### src/rtl/btn_sched_pkg.sv
// Shared types and constants for the button event scheduler.
package btn_sched_pkg;

    typedef enum logic [0:0] {
        S_IDLE  = 1'b0,
        S_OFFER = 1'b1
    } sched_state_e;

    localparam int unsigned DEB_W  = 20;
    localparam int unsigned HOLD_W = 24;

    localparam logic [DEB_W-1:0]  DEB_CYCLES_DEF  = 20'd500000;
    localparam logic [HOLD_W-1:0] LONG_CYCLES_DEF = 24'd5000000;

    // Width of a button index; never below one bit so a single button still has a port.
    function automatic int unsigned id_w(input int unsigned n);
        return (n > 1) ? $clog2(n) : 1;
    endfunction

endpackage

### src/rtl/btn_debounce_edge.sv
// One button: 2-FF synchronizer, debounce counter, debounced level and press pulse.
// With BTN_LONG_PRESS_EN defined it also owns the long-press hold counter.
module btn_debounce_edge
    import btn_sched_pkg::*;
#(
    parameter logic [DEB_W-1:0] DEB_CYCLES = DEB_CYCLES_DEF
`ifdef BTN_LONG_PRESS_EN
    ,
    parameter logic [HOLD_W-1:0] LONG_CYCLES = LONG_CYCLES_DEF
`endif
) (
    input  logic clk,
    input  logic rst_n,
    input  logic button,
    output logic press,
    output logic long_press
);

    logic             sync1;
    logic             sync2;
    logic             deb;
    logic             armed;
    logic [1:0]       flush;
    logic [DEB_W-1:0] cnt;
    logic             differ_c;
    logic             settle_c;

    assign differ_c = (sync2 != deb);
    assign settle_c = differ_c && (cnt == DEB_CYCLES - DEB_W'(1));

    // A press only counts once the button has been seen released after reset.
    always_ff @(posedge clk or negedge rst_n) begin
        if (!rst_n) begin
            sync1 <= 1'b1;
            sync2 <= 1'b1;
            deb   <= 1'b1;
            armed <= 1'b0;
            flush <= 2'b00;
            cnt   <= '0;
            press <= 1'b0;
        end else begin
            sync1 <= button;
            sync2 <= sync1;
            flush <= {flush[0], 1'b1};
            if (flush[1] && sync2) begin
                armed <= 1'b1;
            end
            press <= settle_c && !sync2 && armed;
            if (!differ_c) begin
                cnt <= '0;
            end else if (settle_c) begin
                deb <= sync2;
                cnt <= '0;
            end else begin
                cnt <= cnt + DEB_W'(1);
            end
        end
    end

`ifdef BTN_LONG_PRESS_EN
    logic              hold_run;
    logic [HOLD_W-1:0] hold_cnt;

    // One long pulse per press; a release stops the count and re-arms.
    always_ff @(posedge clk or negedge rst_n) begin
        if (!rst_n) begin
            hold_run   <= 1'b0;
            hold_cnt   <= '0;
            long_press <= 1'b0;
        end else begin
            long_press <= 1'b0;
            if (deb) begin
                hold_run <= 1'b0;
                hold_cnt <= '0;
            end else if (press) begin
                hold_run <= 1'b1;
                hold_cnt <= '0;
            end else if (hold_run) begin
                if (hold_cnt == LONG_CYCLES - HOLD_W'(1)) begin
                    long_press <= 1'b1;
                    hold_run   <= 1'b0;
                end else begin
                    hold_cnt <= hold_cnt + HOLD_W'(1);
                end
            end
        end
    end
`else
    assign long_press = 1'b0;
`endif

endmodule

### src/rtl/button_event_sched.sv
// Debounced button presses queued per button and served round-robin over valid/ready.
// Optional long-press events are enabled with BTN_LONG_PRESS_EN.
module button_event_sched
    import btn_sched_pkg::*;
#(
    parameter int unsigned      N_BTN      = 4,
    parameter logic [DEB_W-1:0] DEB_CYCLES = DEB_CYCLES_DEF
`ifdef BTN_LONG_PRESS_EN
    ,
    parameter logic [HOLD_W-1:0] LONG_CYCLES = LONG_CYCLES_DEF
`endif
) (
    input  logic                     clk,
    input  logic                     rst_n,
    input  logic [N_BTN-1:0]         button,
    input  logic                     evt_ready,
    output logic                     evt_valid,
    output logic [id_w(N_BTN)-1:0]   evt_id,
    output logic                     evt_long,
    output logic [N_BTN-1:0]         evt_drop,
    input  logic                     drop_clr
);

    localparam int unsigned ID_W = id_w(N_BTN);

    sched_state_e      state;
    sched_state_e      state_nx;
    logic [N_BTN-1:0]  btn_press;
    logic [N_BTN-1:0]  btn_long;
    logic [N_BTN-1:0]  pending;
    logic [N_BTN-1:0]  long_pend;
    logic [N_BTN-1:0]  pending_nx;
    logic [N_BTN-1:0]  long_pend_nx;
    logic [N_BTN-1:0]  drop_nx;
    logic [ID_W-1:0]   rr;
    logic              pick_found;
    logic [ID_W-1:0]   pick_id;
    logic              pick_long;
    logic              load_c;
    logic              accept_c;

    for (genvar g = 0; g < int'(N_BTN); g++) begin : g_btn
        btn_debounce_edge #(
            .DEB_CYCLES  (DEB_CYCLES)
`ifdef BTN_LONG_PRESS_EN
            ,
            .LONG_CYCLES (LONG_CYCLES)
`endif
        ) u_deb (
            .clk        (clk),
            .rst_n      (rst_n),
            .button     (button[g]),
            .press      (btn_press[g]),
            .long_press (btn_long[g])
        );
    end

    // First requesting button at or after rr; descending scan so the nearest wins.
    always_comb begin
        pick_found = 1'b0;
        pick_id    = '0;
        pick_long  = 1'b0;
        for (int j = int'(N_BTN) - 1; j >= 0; j--) begin
            int              k;
            logic [ID_W-1:0] idx;
            k = int'(rr) + j;
            if (k >= int'(N_BTN)) begin
                k = k - int'(N_BTN);
            end
            idx = ID_W'(k);
            if (pending[idx] || long_pend[idx]) begin
                pick_found = 1'b1;
                pick_id    = idx;
                pick_long  = !pending[idx];
            end
        end
    end

    always_ff @(posedge clk or negedge rst_n) begin
        if (!rst_n) begin
            state <= S_IDLE;
        end else begin
            state <= state_nx;
        end
    end

    always_comb begin
        state_nx = state;
        case (state)
            S_IDLE:  if (pick_found) state_nx = S_OFFER;
            S_OFFER: if (evt_ready)  state_nx = S_IDLE;
            default: state_nx = S_IDLE;
        endcase
    end

    always_comb begin
        load_c   = (state == S_IDLE) && pick_found;
        accept_c = (state == S_OFFER) && evt_valid && evt_ready;
    end

    always_ff @(posedge clk or negedge rst_n) begin
        if (!rst_n) begin
            evt_valid <= 1'b0;
            evt_id    <= '0;
            evt_long  <= 1'b0;
            rr        <= '0;
        end else if (load_c) begin
            evt_valid <= 1'b1;
            evt_id    <= pick_id;
            evt_long  <= pick_long;
        end else if (accept_c) begin
            evt_valid <= 1'b0;
            rr        <= (evt_id == ID_W'(N_BTN - 1)) ? '0 : evt_id + ID_W'(1);
        end
    end

    // Accept clears first so a same-cycle press of the accepted button is kept.
    always_comb begin
        pending_nx   = pending;
        long_pend_nx = long_pend;
        drop_nx      = drop_clr ? '0 : evt_drop;
        if (accept_c) begin
            if (evt_long) long_pend_nx[evt_id] = 1'b0;
            else          pending_nx[evt_id]   = 1'b0;
        end
        for (int i = 0; i < int'(N_BTN); i++) begin
            if (btn_press[i]) begin
                if (pending_nx[i]) drop_nx[i]    = 1'b1;
                else               pending_nx[i] = 1'b1;
            end
            if (btn_long[i]) begin
                if (long_pend_nx[i]) drop_nx[i]      = 1'b1;
                else                 long_pend_nx[i] = 1'b1;
            end
        end
    end

    always_ff @(posedge clk or negedge rst_n) begin
        if (!rst_n) begin
            pending   <= '0;
            long_pend <= '0;
            evt_drop  <= '0;
        end else begin
            pending   <= pending_nx;
            long_pend <= long_pend_nx;
            evt_drop  <= drop_nx;
        end
    end

endmodule

### config.mk
export PLATFORM = ihp-sg13g2
export DESIGN_NAME = button_event_sched
export DESIGN_NICKNAME = d
export VERILOG_FILES = /design/src/rtl/btn_sched_pkg.sv /design/src/rtl/btn_debounce_edge.sv /design/src/rtl/button_event_sched.sv
export SDC_FILE = /design/constraint.sdc
export NUM_CORES = 1
export LEC_CHECK = 0
export ABC_AREA = 1
export BUFFER_PORTS_ARGS = -buffer_cell sg13g2_buf_2
export CORE_MARGIN = 22
export CORE_UTILIZATION = 56
export CTS_BUF_LIST = sg13g2_buf_8
export CTS_CLUSTER_DIAMETER = 50
export DETAILED_ROUTE_END_ITERATION = 6
export GPL_ROUTABILITY_DRIVEN = 0
export HOLD_SLACK_MARGIN = 0.12
export PLACE_DENSITY = 0.76
export SYNTH_ARGS = -nofsm -noshare
export SYNTH_HDL_FRONTEND = slang
export SYNTH_SLANG_ARGS = --single-unit
export TNS_END_PERCENT = 5
### constraint.sdc
create_clock -name clk -period 1.8 [get_ports clk]
set_input_delay 0.09 -clock clk [delete_from_list [all_inputs] [get_ports clk]]
set_output_delay 0.09 -clock clk [all_outputs]
set_load 0.02 [all_outputs]
Yosys cells after proc, flatten, opt, wreduce, memory -nomap -nowiden
Index checks and enable logic that the tools add are counted.
{"block": "totals", "register_bits": 127, "out_inout_bits": 8, "word_cells": 174, "inputBits": 8}
{"block": "op_classes", "add_sub_neg": 12, "reduce_logical": 39, "n_mux": 63, "bitwise": 5, "n_eq_ne": 9, "magnitude_cmp": 10}
{"operator": "20-bit 2-to-1 mux", "n": 8}
{"operator": "20-bit by 1-bit adder with 20-bit output, second input constant", "n": 4}
{"operator": "20-bit by 19-bit equality test with 1-bit output, second input constant", "n": 4}
{"operator": "1-bit 2-to-1 mux", "n": 33}
{"operator": "1-bit logical AND", "n": 20}
{"operator": "2-bit 2-to-1 mux", "n": 9}
{"operator": "1-bit binary-select mux with 2-bit select", "n": 8}
{"operator": "2-bit by 3-bit < comparator with 1-bit output, second input constant", "n": 5}
{"operator": "4-bit 2-to-1 mux", "n": 3}
{"operator": "2-bit AND reduction", "n": 6}
{"operator": "3-bit >= comparator, second input constant", "n": 3}
{"operator": "4-bit AND", "n": 2}
{"operator": "1-bit logical NOT", "n": 8}
{"operator": "2-bit by 1-bit subtractor with 2-bit output, second input constant", "n": 4}
{"operator": "2-bit by 2-bit adder with 3-bit output, second input constant", "n": 2}
{"operator": "1-bit logical OR", "n": 4}
{"operator": "1-bit != test", "n": 4}
{"operator": "4-bit inverter", "n": 1}
{"operator": "2-bit by 1-bit adder with 3-bit output, second input constant", "n": 1}
{"operator": "2-bit by 3-bit >= comparator with 1-bit output, second input constant", "n": 1}
{"operator": "2-bit by 1-bit adder with 2-bit output, second input constant", "n": 1}
{"operator": "1-bit demux with 2-bit select", "n": 1}
{"operator": "2-bit equality test, second input constant", "n": 1}
{"operator": "2-bit by 1-bit >= comparator with 1-bit output, second input constant", "n": 1}
{"operator": "3 further kinds", "n": 4}

Logic depth before layout (Yosys ltp)
Gate-level depths: netlist of run 1.
{"block": "depth", "ltp_word": 13, "mapped_depth": 16, "mapped_depth_nobuf": 16}

Modules after synthesis
A second synthesis of run 1 with hierarchy kept.
{"block": "unflattened", "cells_unflattened": 677, "hier_area_um2": 10939.0}
{"mod": "btn_debounce_edge", "seq_area_each_um2": 1322.7, "cells_each": 127, "area_per_inst_um2": 2161.0, "instances": 4}
{"mod": "button_event_sched", "seq_area_each_um2": 930.8, "cells_each": 169, "area_per_inst_um2": 2295.2, "instances": 1}

Worst setup path after synthesis of run 1
OpenSTA, ideal clock, no wires.
{"block": "synth_timing", "path_type": "reg2reg", "from": "register g_btn[3].u_deb.cnt[0]", "to": "register g_btn[3].u_deb.cnt[19]", "period_less_slack_ps": 1530, "t_arrival_ps": 1408, "setup_time_ps": 122, "stages_incl_launch_ff": 16, "n_path_buf": 0, "t_required_ps": 1678, "path_slack_ps": 270, "path_cell_list": "dfrbpq_1 > nand3_1 > nor2b_2 > nand2_2 > nor2b_2 > nand2_1 > nor2_2 > nand2_1 > nor2_2 > nand2_1 > nor2_2 > nand2_2 > nor3_1 > nand2b_1 > xnor2_1 > nor2_1"}
{"block": "synth_via", "elab_chain_len": 4, "elab_cells_between_ends": 5, "classes_between": "1 x add/sub; 1 x eq/ne; 2 x mux; 1 x reduce/logical"}
{"element": "start, declared", "line": "btn_debounce_edge.sv:24", "source": "logic [DEB_W-1:0] cnt;"}
{"element": "start signal, assigned", "line": "btn_debounce_edge.sv:55", "source": "cnt <= cnt + DEB_W'(1);"}
{"element": "parallel branches: the longest is 2 deep, another holds 20-bit by 1-bit adder with 20-bit output"}
{"element": "20-bit 2-to-1 mux *", "line": "btn_debounce_edge.sv:51", "source": "end else if (settle_c) begin"}
{"element": "20-bit 2-to-1 mux *", "line": "btn_debounce_edge.sv:49", "source": "if (!differ_c) begin"}
Mark *: on every way between the ends.
A chain may end at the register's enable or synchronous reset.

Final worst setup path of run 1
{"block": "layout_timing", "from": "register g_btn[3].u_deb.cnt[1]", "to": "register g_btn[3].u_deb.cnt[3]"}
The elaborated chain is that of the path after synthesis.

==> impl_metrics.prom, run 1 <==
# TYPE chip_impl_metric gauge
chip_impl_metric{name="route.antenna.remaining_nets",unit=""} 0
chip_impl_metric{name="comb_power_share",unit="%"} 11.6
chip_impl_info{name="hold_path.class",value="in -> async"} 1
chip_impl_metric{name="numCtsBuffers",unit=""} 49
chip_impl_metric{name="path_max_fanout",unit=""} 3
chip_impl_metric{name="area_growth",unit="%"} 21.05
chip_impl_metric{name="floorplan.tapcells",unit=""} 0
chip_impl_metric{name="yosysWarnings",unit=""} 1
chip_impl_metric{name="power.total",unit="mW"} 7.774
chip_impl_metric{name="leak_pwr",unit="nW"} 420.5
chip_impl_metric{name="report.final.hold_viol_count",unit=""} 0
chip_impl_info{name="endpoint_class_of_the_critical_path",value="flop"} 1
chip_impl_metric{name="die_width",unit="um"} 178.5
chip_impl_metric{name="switching_share",unit="%"} 20.29
chip_impl_info{name="path_delay_family",value="buffers and inverters"} 1
chip_impl_metric{name="max_slew.worst_pin.slew",unit="ns"} 0.2374
chip_impl_metric{name="gr-usage-all-layers",unit="%"} 6.593
chip_impl_info{name="violations_in_the_final_reports",value="max-fanout violations, negative setup slack"} 1
chip_impl_metric{name="first_pass_grt_wire_length",unit="mm"} 24.91
chip_impl_info{name="cell_chain_of_the_critical_path",value="nand3_1 -> buf_1 -> buf_1 -> buf_1 -> buf_1 -> buf_1 -> buf_1 -> buf_1 -> buf_1 -> buf_1 -> buf_1 -> buf_1 -> buf_1 -> buf_1 -> buf_1 -> buf_1 -> buf_1 -> buf_1 -> buf_1 -> inv_2 -> nor2_2 -> nor3_1"} 1
chip_impl_metric{name="synthesis.area",unit="sq um"} 10140
chip_impl_metric{name="fraction_of_final_layout_cells_sized_beyond_drive_strength_1",unit="%"} 15.42
chip_impl_metric{name="rows",unit=""} 35
chip_impl_metric{name="required",unit="ns"} 1.96
chip_impl_info{name="yosys-top-cells-count",value="sg13g2_dfrbpq_1, sg13g2_inv_1, sg13g2_nor2_1, sg13g2_nand2_1, sg13g2_nor3_1"} 1
chip_impl_metric{name="remaining_drc_errors",unit=""} 0
chip_impl_metric{name="fraction_of_synthesized_cell_area_in_xor_and_xnor_cells",unit="%"} 1.146
chip_impl_metric{name="utilization",unit="%"} 69.00
chip_impl_metric{name="globalRoute.totalOverflow",unit=""} 0
chip_impl_metric{name="cp_data_arrival_time",unit="ns"} 2.02
chip_impl_metric{name="worst-path-buf-inv",unit=""} 19
chip_impl_metric{name="maxClockFrequency",unit="MHz"} 535.9
chip_impl_info{name="synth_comb_area_leader",value="simple AND/OR/NAND/NOR gates"} 1
chip_impl_metric{name="cts_htree_levels",unit=""} 5
chip_impl_info{name="tritoncts",value="built"} 1
chip_impl_metric{name="net_load_switching_power",unit="mW"} 1.577
chip_impl_metric{name="synth-simple-area-share",unit="%"} 29.29
chip_impl_metric{name="wl_per_cell",unit="um"} 19.79
chip_impl_metric{name="clkSinkCount",unit=""} 121
chip_impl_metric{name="max-slew-margin-rel",unit="%"} 90.53
chip_impl_metric{name="core_region_area",unit="sq um"} 17780
chip_impl_metric{name="nNetsFinal",unit=""} 807
chip_impl_metric{name="syn_area_per_cell",unit="sq um"} 15.81
chip_impl_info{name="synth_flop_cell",value="sg13g2_dfrbpq_1"} 1
chip_impl_metric{name="design.portCount",unit=""} 16
chip_impl_metric{name="path_clk_slew",unit="ns"} 0.03
chip_impl_info{name="grt_setup_unrepaired",value="true"} 1
chip_impl_metric{name="detail_route.wirelength",unit="mm"} 15.91
chip_impl_metric{name="fin_worst_skew",unit="ns"} 0.01095
chip_impl_metric{name="routed_via_density",unit=""} 5.690
chip_impl_metric{name="fin_crit_share",unit="%"} 103.7
chip_impl_metric{name="synth_compound_gate_area_share",unit="%"} 4.565
chip_impl_metric{name="power.clock.fraction",unit="%"} 37.4
chip_impl_info{name="worstSetupPathType",value="reg -> reg"} 1
chip_impl_metric{name="ys_ff_latch",unit=""} 121
chip_impl_info{name="timing.critical_path.slowest_stage_cell",value="sg13g2_dfrbpq_2"} 1
chip_impl_metric{name="die_height",unit="um"} 178.5
chip_impl_info{name="synthMostInstantiatedCell",value="sg13g2_dfrbpq_1"} 1
chip_impl_info{name="critPathLaunchType",value="flop"} 1
chip_impl_info{name="cpMostUsedCell",value="sg13g2_buf_1"} 1
chip_impl_metric{name="power.sequential.fraction",unit="%"} 51.0
chip_impl_metric{name="initial_util",unit="%"} 57.00
chip_impl_metric{name="io_buffers",unit=""} 15
chip_impl_metric{name="dp_hpwl",unit="mm"} 10.47
chip_impl_metric{name="synth_mux_area_share",unit="%"} 0.1790
chip_impl_metric{name="critical_path.max_stage_delay",unit="ns"} 0.20
chip_impl_metric{name="setup_viol",unit=""} 1
chip_impl_metric{name="antenna_violations_before_repair",unit=""} 0
chip_impl_info{name="synth_top_cells_by_area",value="sg13g2_dfrbpq_1, sg13g2_nor2_1, sg13g2_nor3_1"} 1
chip_impl_metric{name="synth.net_count",unit=""} 649
chip_impl_metric{name="fp.dieArea",unit="sq um"} 31870
chip_impl_info{name="clockRootBuffer",value="sg13g2_buf_8"} 1
chip_impl_metric{name="num_antenna_cells",unit=""} 0
chip_impl_metric{name="grt_start_max_net_pins",unit=""} 17
chip_impl_info{name="yosysTopAreaCell",value="sg13g2_dfrbpq_1"} 1
chip_impl_metric{name="netlist-cell-type-count",unit=""} 27
chip_impl_metric{name="ir_drop",unit="uV"} 13650
chip_impl_metric{name="timing.hold.ws",unit="ns"} 0.1242
chip_impl_metric{name="vias",unit=""} 4575
chip_impl_metric{name="max-cap-violations",unit=""} 0
chip_impl_metric{name="num-fill-cells",unit=""} 819
chip_impl_metric{name="synthCells",unit=""} 641
chip_impl_metric{name="finalWorstPathRequiredPeriod",unit="ns"} 1.866
chip_impl_metric{name="synth_sequential_area_ratio",unit="%"} 58.49
chip_impl_metric{name="drt-pass1-iter-count",unit=""} 4
chip_impl_metric{name="summed_negative_setup_slack_over_all_endpoints",unit="ns"} -0.06598
chip_impl_metric{name="grt_pass1_vias",unit=""} 4346
chip_impl_metric{name="later_pin_clock_latency_in_the_skew_report",unit="ns"} 0.30
chip_impl_metric{name="drtIter0Drc",unit=""} 198
chip_impl_metric{name="cellPowerDensity",unit="nW/um^2"} 633.6
chip_impl_metric{name="clk_path_buf_depth",unit=""} 3
chip_impl_metric{name="finalWorstSetupSlack",unit="ns"} -0.06598
chip_impl_info{name="status",value="finished, violations left"} 1
chip_impl_metric{name="post-synth-top-area-fraction",unit="%"} 58.49
chip_impl_metric{name="power.internal",unit="mW"} 6.196
chip_impl_metric{name="fanout_violations",unit=""} 1
chip_impl_metric{name="timing_max_transition_violations_final",unit=""} 0
stage by stage:
step	setup WS (ns)	instances	area, sq um
2_1_floorplan	0.2700	641	10140
3_3_place_gp	0.1203	677	10430
3_5_place_dp	0.02245	677	10430
4_1_cts	0.01051	739	11720
5_1_grt	-0.1945	804	12270
6_report	-0.06598	804	12270
registers in the layout, summed over array words and instances, names as in the netlist, 2 cells and up:
register,flops
evt_id,2
g_btn.u_deb.deb,4
g_btn.u_deb.flush,2
evt_drop,4
g_btn.u_deb.armed,4
g_btn.u_deb.press,4
pending,4
g_btn.u_deb.cnt,80
g_btn.u_deb.sync2,4
long_pend,4
rr,2
g_btn.u_deb.sync1,4
layout by cell type, fill, tap and decap left out, types with 2 or more instances in the layout:
cell and instances:
sg13g2_o21ai_1 34, sg13g2_nor2b_1 3, sg13g2_dlygate4sd3_1 6, sg13g2_nor3_2 8, sg13g2_dfrbpq_2 8, sg13g2_nor2_1 98
sg13g2_xor2_1 5, sg13g2_nand2b_1 11, sg13g2_buf_8 49, sg13g2_nand2_2 18, sg13g2_nor2b_2 13, sg13g2_inv_1 112
sg13g2_nor4_1 9, sg13g2_nand4_1 10, sg13g2_and2_1 4, sg13g2_a21o_1 2, sg13g2_nand3_1 23, sg13g2_nor2_2 7
sg13g2_nor3_1 66, sg13g2_buf_2 19, sg13g2_dfrbpq_1 113, sg13g2_a21oi_1 13, sg13g2_xnor2_1 3, sg13g2_buf_1 90
sg13g2_nand2_1 73
power by group through the flow:
stage | combinational (mW) | sequential, mW | clock (mW)
finish | 0.899 | 3.97 | 2.91
detailed placement | 0.877 | 3.99 | 0
global placement | 0.845 | 3.98 | 0
global route | 1.01 | 3.98 | 3.07
CTS | 0.893 | 3.96 | 2.92
floorplan | 0.643 | 3.98 | 0
repair_timing:
item | CTS | global route
setup endpoints to repair | 0 | 20
hold buffers | 6 | 0
setup buffers | 0 | 66
hold endpoints to repair | 11 | 0
gates resized for setup | 0 | 23
kinds of logic after synthesis:
logic type / after synthesis
and+or+nand+nor: 346
other: 1
xor gates and xnor gates: 8
buffers and inverters: 114
muxes: 1
DFF: 121
AOI/OAI and AO/OA: 50
per-layer routing:
metal | GRT usage (%) | vias up | routed length [um]
Metal5 | 0 | - | 12
Metal2 | 17.11 | 2000 | 8964
Metal3 | 10.00 | 109 | 6318
Metal1 | - | 2464 | -
Metal4 | 0.1305 | 2 | 619
cell type report:
type	instances	area, sq um	share of cell area [%]
clock buffers	49	1156	9.420
clock inverters	7	38.10	0.3106
inverters	106	578.8	4.718
multi-input cells	405	3623	29.53
flip-flops and latches	121	5942	48.43
tie cells	1	7.258	0.05915
repair buffers	115	923.5	7.527
worst paths after layout:
check,end,slack (ns),from,cells after the start
worst max-delay path,g_btn[3].u_deb.cnt[3],-0.07,g_btn[3].u_deb.cnt[1],22
worst min-delay path,g_btn[3].u_deb.cnt[7],0.12,rst_n,2
worst max register to register,g_btn[3].u_deb.cnt[3],-0.07,g_btn[3].u_deb.cnt[1],22
worst min register to register,g_btn[0].u_deb.sync2,0.19,g_btn[0].u_deb.sync1,0
max in group asynchronous,g_btn[2].u_deb.cnt[14],1.18,rst_n,4
min in group clk,g_btn[0].u_deb.sync2,0.19,g_btn[0].u_deb.sync1,0
(Power assumes the default switching activity.)
==> inputs of run 2 (changes only) <==
CTS_BUF_LIST = sg13g2_buf_4 sg13g2_buf_8 sg13g2_buf_16   (was sg13g2_buf_8)
==> impl_metrics.prom, run 2 (synthesis results as in run 1) <==
# TYPE chip_impl_metric gauge
chip_impl_info{name="status",value="finished, violations left"} 1
chip_impl_metric{name="drtIter0Drc",unit=""} 181
chip_impl_metric{name="fraction_of_final_layout_cells_sized_beyond_drive_strength_1",unit="%"} 15.10
chip_impl_metric{name="clk_path_buf_depth",unit=""} 3
chip_impl_metric{name="required",unit="ns"} 2.22
chip_impl_metric{name="rows",unit=""} 35
chip_impl_metric{name="fp.dieArea",unit="sq um"} 31870
chip_impl_metric{name="fin_crit_share",unit="%"} 103.5
chip_impl_metric{name="critical_path.max_stage_delay",unit="ns"} 0.21
chip_impl_metric{name="cp_data_arrival_time",unit="ns"} 2.28
chip_impl_metric{name="floorplan.tapcells",unit=""} 0
chip_impl_metric{name="nNetsFinal",unit=""} 791
chip_impl_metric{name="num_antenna_cells",unit=""} 0
chip_impl_info{name="worstSetupPathType",value="reg -> reg"} 1
chip_impl_metric{name="drt-pass1-iter-count",unit=""} 4
chip_impl_metric{name="wl_per_cell",unit="um"} 20.05
chip_impl_metric{name="num-fill-cells",unit=""} 815
chip_impl_metric{name="maxClockFrequency",unit="MHz"} 536.8
chip_impl_metric{name="fin_worst_skew",unit="ns"} 0.02921
chip_impl_info{name="critPathLaunchType",value="flop"} 1
chip_impl_info{name="clockRootBuffer",value="sg13g2_buf_4"} 1
chip_impl_metric{name="summed_negative_setup_slack_over_all_endpoints",unit="ns"} -0.06300
chip_impl_metric{name="cts_htree_levels",unit=""} 5
chip_impl_info{name="path_delay_family",value="buffers and inverters"} 1
chip_impl_metric{name="place_inst",unit=""} 677
chip_impl_metric{name="remaining_drc_errors",unit=""} 0
chip_impl_info{name="largest-register",value="g_btn.u_deb.cnt"} 1
chip_impl_metric{name="path_max_fanout",unit=""} 4
chip_impl_metric{name="ir_drop",unit="uV"} 16990
chip_impl_metric{name="finalWorstSetupSlack",unit="ns"} -0.06300
chip_impl_metric{name="design.portCount",unit=""} 16
chip_impl_info{name="violations_in_the_final_reports",value="max-fanout violations, negative setup slack"} 1
chip_impl_info{name="hold_path.class",value="in -> reg"} 1
chip_impl_metric{name="antenna_violations_before_repair",unit=""} 0
chip_impl_metric{name="routed_via_density",unit=""} 5.713
chip_impl_metric{name="detail_route.wirelength",unit="mm"} 15.80
chip_impl_metric{name="later_pin_clock_latency_in_the_skew_report",unit="ns"} 0.57
chip_impl_metric{name="die_width",unit="um"} 178.5
chip_impl_metric{name="comb_power_share",unit="%"} 11.7
chip_impl_metric{name="max-slew-margin-rel",unit="%"} 86.68
chip_impl_metric{name="worst-path-buf-inv",unit=""} 20
chip_impl_metric{name="setup_viol",unit=""} 1
chip_impl_info{name="grt_setup_unrepaired",value="true"} 1
chip_impl_metric{name="fanout_violations",unit=""} 1
chip_impl_metric{name="initial_util",unit="%"} 57.00
chip_impl_metric{name="die_height",unit="um"} 178.5
chip_impl_metric{name="max-cap-violations",unit=""} 0
chip_impl_metric{name="vias",unit=""} 4502
chip_impl_metric{name="first_pass_grt_wire_length",unit="mm"} 25.42
chip_impl_metric{name="io_buffers",unit=""} 15
chip_impl_metric{name="power.clock.fraction",unit="%"} 37.5
chip_impl_metric{name="final-instance-count-excl-fill",unit=""} 788
chip_impl_metric{name="gr-usage-all-layers",unit="%"} 6.754
chip_impl_metric{name="core_region_area",unit="sq um"} 17780
chip_impl_info{name="cell_chain_of_the_critical_path",value="nand3_1 -> buf_1 -> buf_1 -> buf_1 -> buf_1 -> buf_1 -> buf_1 -> buf_1 -> buf_1 -> buf_1 -> buf_1 -> buf_1 -> buf_1 -> buf_1 -> buf_1 -> buf_1 -> buf_1 -> buf_1 -> buf_1 -> buf_1 -> inv_2 -> nor2_1 -> nor3_1"} 1
chip_impl_info{name="timing.critical_path.slowest_stage_cell",value="sg13g2_dfrbpq_1"} 1
chip_impl_metric{name="finalWorstPathRequiredPeriod",unit="ns"} 1.863
chip_impl_metric{name="dp_hpwl",unit="mm"} 10.47
chip_impl_metric{name="report.final.hold_viol_count",unit=""} 0
chip_impl_metric{name="timing_max_transition_violations_final",unit=""} 0
chip_impl_metric{name="multi_input_area",unit="sq um"} 3623
chip_impl_metric{name="cellPowerDensity",unit="nW/um^2"} 635.2
chip_impl_info{name="layout.cells.most_common_list",value="sg13g2_dfrbpq_1, sg13g2_inv_1, sg13g2_nor2_1, sg13g2_nand2_1, sg13g2_buf_1"} 1
chip_impl_metric{name="power.internal",unit="mW"} 6.210
chip_impl_metric{name="path_clk_slew",unit="ns"} 0.04
chip_impl_metric{name="clkSinkCount",unit=""} 121
chip_impl_metric{name="numCtsBuffers",unit=""} 49
chip_impl_info{name="endpoint_class_of_the_critical_path",value="flop"} 1
chip_impl_metric{name="leak_pwr",unit="nW"} 422.1
chip_impl_metric{name="route.antenna.remaining_nets",unit=""} 0
chip_impl_metric{name="largest_register_ffs",unit=""} 80
chip_impl_metric{name="max_slew.worst_pin.slew",unit="ns"} 0.3341
chip_impl_metric{name="grt_start_max_net_pins",unit=""} 17
chip_impl_info{name="cpMostUsedCell",value="sg13g2_buf_1"} 1
chip_impl_metric{name="grt_pass1_vias",unit=""} 4390
chip_impl_metric{name="switching_share",unit="%"} 20.24
chip_impl_metric{name="power.sequential.fraction",unit="%"} 50.8
chip_impl_metric{name="area_growth",unit="%"} 20.95
chip_impl_info{name="layout.cells.most_common",value="sg13g2_dfrbpq_1"} 1
chip_impl_metric{name="ff_latch_area",unit="sq um"} 5937
chip_impl_info{name="tritoncts",value="built"} 1
chip_impl_metric{name="net_load_switching_power",unit="mW"} 1.576
chip_impl_metric{name="globalRoute.totalOverflow",unit=""} 0
run 2: worst min-delay path, cell delays in order:
cell,delay (ns)
sg13g2_dlygate4sd3_1,0.36
sg13g2_buf_2,0.08
sg13g2_nand3_1,0.09
sg13g2_o21ai_1,0.07
run 2: repair_timing:
| action | in CTS | in global routing |
|---|---|---|
| endpoints found under the hold margin | 61 | 0 |
| pin swaps | 2 | 16 |
| hold buffers | 13 | 0 |
| resized for setup | 0 | 19 |
| setup buffers | 1 | 41 |
| setup endpoints to repair | 2 | 20 |
run 2: area by class of cell:
cell class | count | area share, %
tie | 1 | 0.05921
timing repair buffer | 99 | 7.090
sequential | 121 | 48.43
clock buffer | 49 | 9.828
clock inverter | 7 | 0.3108
inverter | 106 | 4.722
multi-input combinational | 405 | 29.56
run 2: path summary, 6_finish.rpt:
path                                       startpoint                     end  slack (ns)  cells after the start
min in group asynchronous                       rst_n   g_btn[3].u_deb.cnt[7]        0.26                      3
worst max-delay path            g_btn[3].u_deb.cnt[0]   g_btn[3].u_deb.cnt[3]       -0.06                     23
worst max register to register  g_btn[3].u_deb.cnt[0]   g_btn[3].u_deb.cnt[3]       -0.06                     23
worst min register to register   g_btn[2].u_deb.sync1    g_btn[2].u_deb.sync2        0.19                      0
worst min-delay path                        evt_ready                   rr[0]        0.17                      4
max in group asynchronous                       rst_n  g_btn[2].u_deb.cnt[13]        1.02                      5
run 2: through the flow:
stage	area (sq um)	setup WS [ns]	hold WS [ns]	total power [mW]	util, %
finish	12260	-0.06300	0.1677	7.786	68.94
global route	12260	-0.2520	0.1237	8.085	68.94
CTS	11890	-0.0009361	0.1612	7.803	66.87
detailed placement	10430	0.02245	0.1842	4.870	58.64
global placement	10430	0.1203	0.1842	4.828	58.64
floorplan	10140	0.2700	0.1408	4.621	-
run 2: layer usage:
layer   vias up  track usage, %  routed length, um
Metal5        -               0                  0
Metal4        0               0                326
Metal3       73           9.904               6325
Metal2     2004           18.11               9144
Metal1     2425               -                  -
run 2: power groups by stage:
stage | combinational (mW) | sequential, mW | clock, mW
4_1_cts | 0.904 | 3.95 | 2.95
3_3_place_gp | 0.845 | 3.98 | 0
3_5_place_dp | 0.877 | 3.99 | 0
5_1_grt | 1.01 | 3.97 | 3.10
6_report | 0.909 | 3.95 | 2.92
2_1_floorplan | 0.643 | 3.98 | 0
==> inputs of run 3 (changes only) <==
CORE_UTILIZATION = 61   (was 56)
PLACE_DENSITY = 0.82   (was 0.76)
==> impl_metrics.prom, run 3 (synthesis results as in run 1) <==
# TYPE chip_impl_metric gauge
chip_impl_info{name="status",value="finished, violations left"} 1
chip_impl_info{name="violations_in_the_final_reports",value="max-fanout violations, negative setup slack"} 1
chip_impl_info{name="hold_path.class",value="in -> reg"} 1
chip_impl_metric{name="routed_via_density",unit=""} 6.005
chip_impl_metric{name="path_max_fanout",unit=""} 4
chip_impl_metric{name="worstRegToRegCells",unit=""} 15
chip_impl_info{name="layout.cells.most_common",value="sg13g2_dfrbpq_1"} 1
chip_impl_metric{name="reg2reg_setup_slack",unit="ns"} -0.06
chip_impl_metric{name="summed_negative_setup_slack_over_all_endpoints",unit="ns"} -0.2430
chip_impl_info{name="tritoncts",value="built"} 1
chip_impl_metric{name="required",unit="ns"} 2.21
chip_impl_info{name="largest-register",value="g_btn.u_deb.cnt"} 1
chip_impl_metric{name="report.final.hold_viol_count",unit=""} 0
chip_impl_metric{name="initial_util",unit="%"} 63.16
chip_impl_metric{name="ir_drop",unit="uV"} 13150
chip_impl_info{name="grt_setup_unrepaired",value="true"} 1
chip_impl_metric{name="max-cap-violations",unit=""} 0
chip_impl_metric{name="clkSinkCount",unit=""} 121
chip_impl_metric{name="floorplan.tapcells",unit=""} 0
chip_impl_metric{name="power.total",unit="mW"} 7.810
chip_impl_metric{name="wl_metal3",unit="mm"} 6.587
chip_impl_metric{name="cellPowerDensity",unit="nW/um^2"} 633.7
chip_impl_metric{name="io_buffers",unit=""} 15
chip_impl_metric{name="finalWorstPathRequiredPeriod",unit="ns"} 1.859
chip_impl_info{name="crit-reg2reg-launch",value="g_btn[1].u_deb.cnt[2]"} 1
chip_impl_metric{name="vias",unit=""} 4792
chip_impl_metric{name="finalWorstSetupSlack",unit="ns"} -0.05899
chip_impl_info{name="worst_hold_startpoint",value="evt_ready"} 1
chip_impl_metric{name="cp_data_arrival_time",unit="ns"} 2.27
chip_impl_metric{name="die_width",unit="um"} 172.9
chip_impl_metric{name="cts_htree_levels",unit=""} 5
chip_impl_metric{name="globalRoute.totalOverflow",unit=""} 0
chip_impl_metric{name="holdPathStages",unit=""} 4
chip_impl_metric{name="setup_viol",unit=""} 6
chip_impl_metric{name="area_growth",unit="%"} 21.59
chip_impl_metric{name="fanout_violations",unit=""} 1
chip_impl_metric{name="detail_route.wirelength",unit="mm"} 17.30
chip_impl_metric{name="max_slew.worst_pin.slew",unit="ns"} 0.3305
chip_impl_metric{name="die_height",unit="um"} 172.9
chip_impl_metric{name="largest_register_ffs",unit=""} 80
chip_impl_info{name="top_layer",value="Metal4"} 1
chip_impl_info{name="layout.cells.most_common_list",value="sg13g2_dfrbpq_1, sg13g2_inv_1, sg13g2_nor2_1, sg13g2_buf_1, sg13g2_nand2_1"} 1
chip_impl_info{name="rr_endpoint",value="g_btn[1].u_deb.cnt[16]"} 1
chip_impl_info{name="cell_chain_of_the_critical_path",value="nand3_1 -> nor2b_2 -> nand2_2 -> nor2b_2 -> nand3_1 -> nor2b_2 -> nand2_2 -> nor2_2 -> nand2_2 -> nor3_2 -> nand2_2 -> nor2b_2 -> buf_1 -> nor2_1 -> nor3_1"} 1
chip_impl_metric{name="later_pin_clock_latency_in_the_skew_report",unit="ns"} 0.55
chip_impl_metric{name="rows",unit=""} 33
chip_impl_info{name="endpoint_class_of_the_critical_path",value="flop"} 1
chip_impl_metric{name="drt-pass1-iter-count",unit=""} 5
chip_impl_metric{name="worst-path-buf-inv",unit=""} 1
chip_impl_metric{name="metal4WireLength",unit="um"} 886
chip_impl_metric{name="nNetsFinal",unit=""} 801
chip_impl_metric{name="leak_pwr",unit="nW"} 326.8
chip_impl_metric{name="timing_max_transition_violations_final",unit=""} 0
chip_impl_metric{name="design.portCount",unit=""} 16
chip_impl_metric{name="gr-usage-all-layers",unit="%"} 7.156
chip_impl_metric{name="place_worst_setup_slack",unit="ns"} 0.04600
chip_impl_info{name="path_delay_family",value="simple AND/OR/NAND/NOR gates"} 1
chip_impl_metric{name="max-slew-margin-rel",unit="%"} 86.82
chip_impl_metric{name="path_clk_slew",unit="ns"} 0.04
chip_impl_metric{name="fraction_of_final_layout_cells_sized_beyond_drive_strength_1",unit="%"} 14.91
chip_impl_metric{name="core_region_area",unit="sq um"} 16050
chip_impl_info{name="worstSetupPathType",value="reg -> reg"} 1
chip_impl_metric{name="num_antenna_cells",unit=""} 0
chip_impl_metric{name="fp.dieArea",unit="sq um"} 29890
chip_impl_metric{name="grt_pass1_vias",unit=""} 4440
chip_impl_metric{name="maxClockFrequency",unit="MHz"} 537.9
chip_impl_metric{name="wl_metal2",unit="mm"} 9.822
chip_impl_metric{name="route.antenna.remaining_nets",unit=""} 0
chip_impl_metric{name="wl_per_cell",unit="um"} 21.67
chip_impl_metric{name="first_pass_grt_wire_length",unit="mm"} 26.11
chip_impl_info{name="timing.critical_path.slowest_stage_cell",value="sg13g2_dfrbpq_1"} 1
chip_impl_metric{name="clk_path_buf_depth",unit=""} 3
chip_impl_metric{name="drtIter0Drc",unit=""} 246
chip_impl_metric{name="num-fill-cells",unit=""} 609
chip_impl_metric{name="critical_path.max_stage_delay",unit="ns"} 0.20
chip_impl_metric{name="antenna_violations_before_repair",unit=""} 0
chip_impl_metric{name="fin_crit_share",unit="%"} 103.3
chip_impl_metric{name="dp_hpwl",unit="mm"} 10.43
chip_impl_metric{name="grt_start_max_net_pins",unit=""} 17
chip_impl_metric{name="remaining_drc_errors",unit=""} 0
chip_impl_metric{name="numCtsBuffers",unit=""} 49
chip_impl_info{name="hold-path-endpoint",value="rr[0]"} 1
chip_impl_info{name="clockRootBuffer",value="sg13g2_buf_4"} 1
chip_impl_metric{name="fin_worst_skew",unit="ns"} 0.009115
chip_impl_info{name="critPathLaunchType",value="flop"} 1
[run 3: cell types whose count changed in the layout (fill, tap and decap cells not counted)]
cell             previous run  this run
sg13g2_nor3_1              65        67
sg13g2_dfrbpq_2             5         7
sg13g2_nand2_1             74        73
sg13g2_nor2_1              99        98
sg13g2_buf_2               18        16
sg13g2_nand2_2             17        18
sg13g2_buf_1               68        80
sg13g2_nor2_2               6         7
sg13g2_nor3_2               9         7
sg13g2_dfrbpq_1           116       114
[run 3: worst max-delay path by stage]
stage                                startpoint                     end  slack [ns]  depth (start not counted)
final                     g_btn[1].u_deb.cnt[2]  g_btn[1].u_deb.cnt[16]       -0.06                         15
after CTS                 g_btn[1].u_deb.cnt[0]  g_btn[1].u_deb.cnt[19]       -0.02                         14
after global routing      g_btn[1].u_deb.cnt[2]  g_btn[1].u_deb.cnt[18]       -0.21                         14
after floorplan           g_btn[3].u_deb.cnt[0]  g_btn[3].u_deb.cnt[19]        0.27                         15
after global placement    g_btn[2].u_deb.cnt[0]  g_btn[2].u_deb.cnt[19]        0.11                         16
after detailed placement  g_btn[0].u_deb.cnt[0]  g_btn[0].u_deb.cnt[18]        0.05                         12
[run 3: power breakdown]
| part | internal, mW | switching [mW] |
|---|---|---|
| registers | 3.86 | 0.0921 |
| clock network | 2.02 | 0.905 |
| logic | 0.329 | 0.602 |
| total | 6.21 | 1.60 |
[run 3: per-stage QoR]
stage	area [sq um]	hold slack, ns	utilization (%)	cells
after CTS	11880	0.1668	74.03	745
after global placement	10420	0.1845	64.93	676
after global routing	12320	0.1857	76.80	798
after floorplan	10140	0.1408	-	641
after detailed placement	10420	0.1856	64.93	676
final	12320	0.1876	76.80	798
[run 3: tightest hold or removal path: cells and delay by family]
| family | cells | cell delay [ns] |
|---|---|---|
| AND/OR/NAND/NOR | 1 | 0.10 |
| AO/OA/AOI/OAI | 1 | 0.08 |
| buffers and inverters | 2 | 0.44 |
[run 3: layout make-up]
| cell class | count | area, sq um | area share, % |
|---|---|---|---|
| Clock buffer | 49 | 1205 | 9.776 |
| Clock inverter | 7 | 38.10 | 0.3092 |
| Inverter | 106 | 578.8 | 4.697 |
| Multi-Input combinational cell | 405 | 3616 | 29.34 |
| Sequential cell | 121 | 5940 | 48.20 |
| Tie cell | 1 | 7.258 | 0.05889 |
| Timing Repair Buffer | 109 | 938.0 | 7.612 |
[run 3: what timing repair did]
item,4_1_cts,5_1_grt
hold endpoints to repair,52,0
pin swaps,1,23
gates resized for setup,2,19
hold buffers,13,0
setup buffers,0,53
setup endpoints to repair,5,20
[run 3: routing by layer]
layer | GRT usage, % | vias to the layer above
Metal5 | 0 | -
Metal4 | 0.02989 | 0
Metal3 | 10.21 | 150
Metal2 | 19.50 | 2192
Metal1 | - | 2450
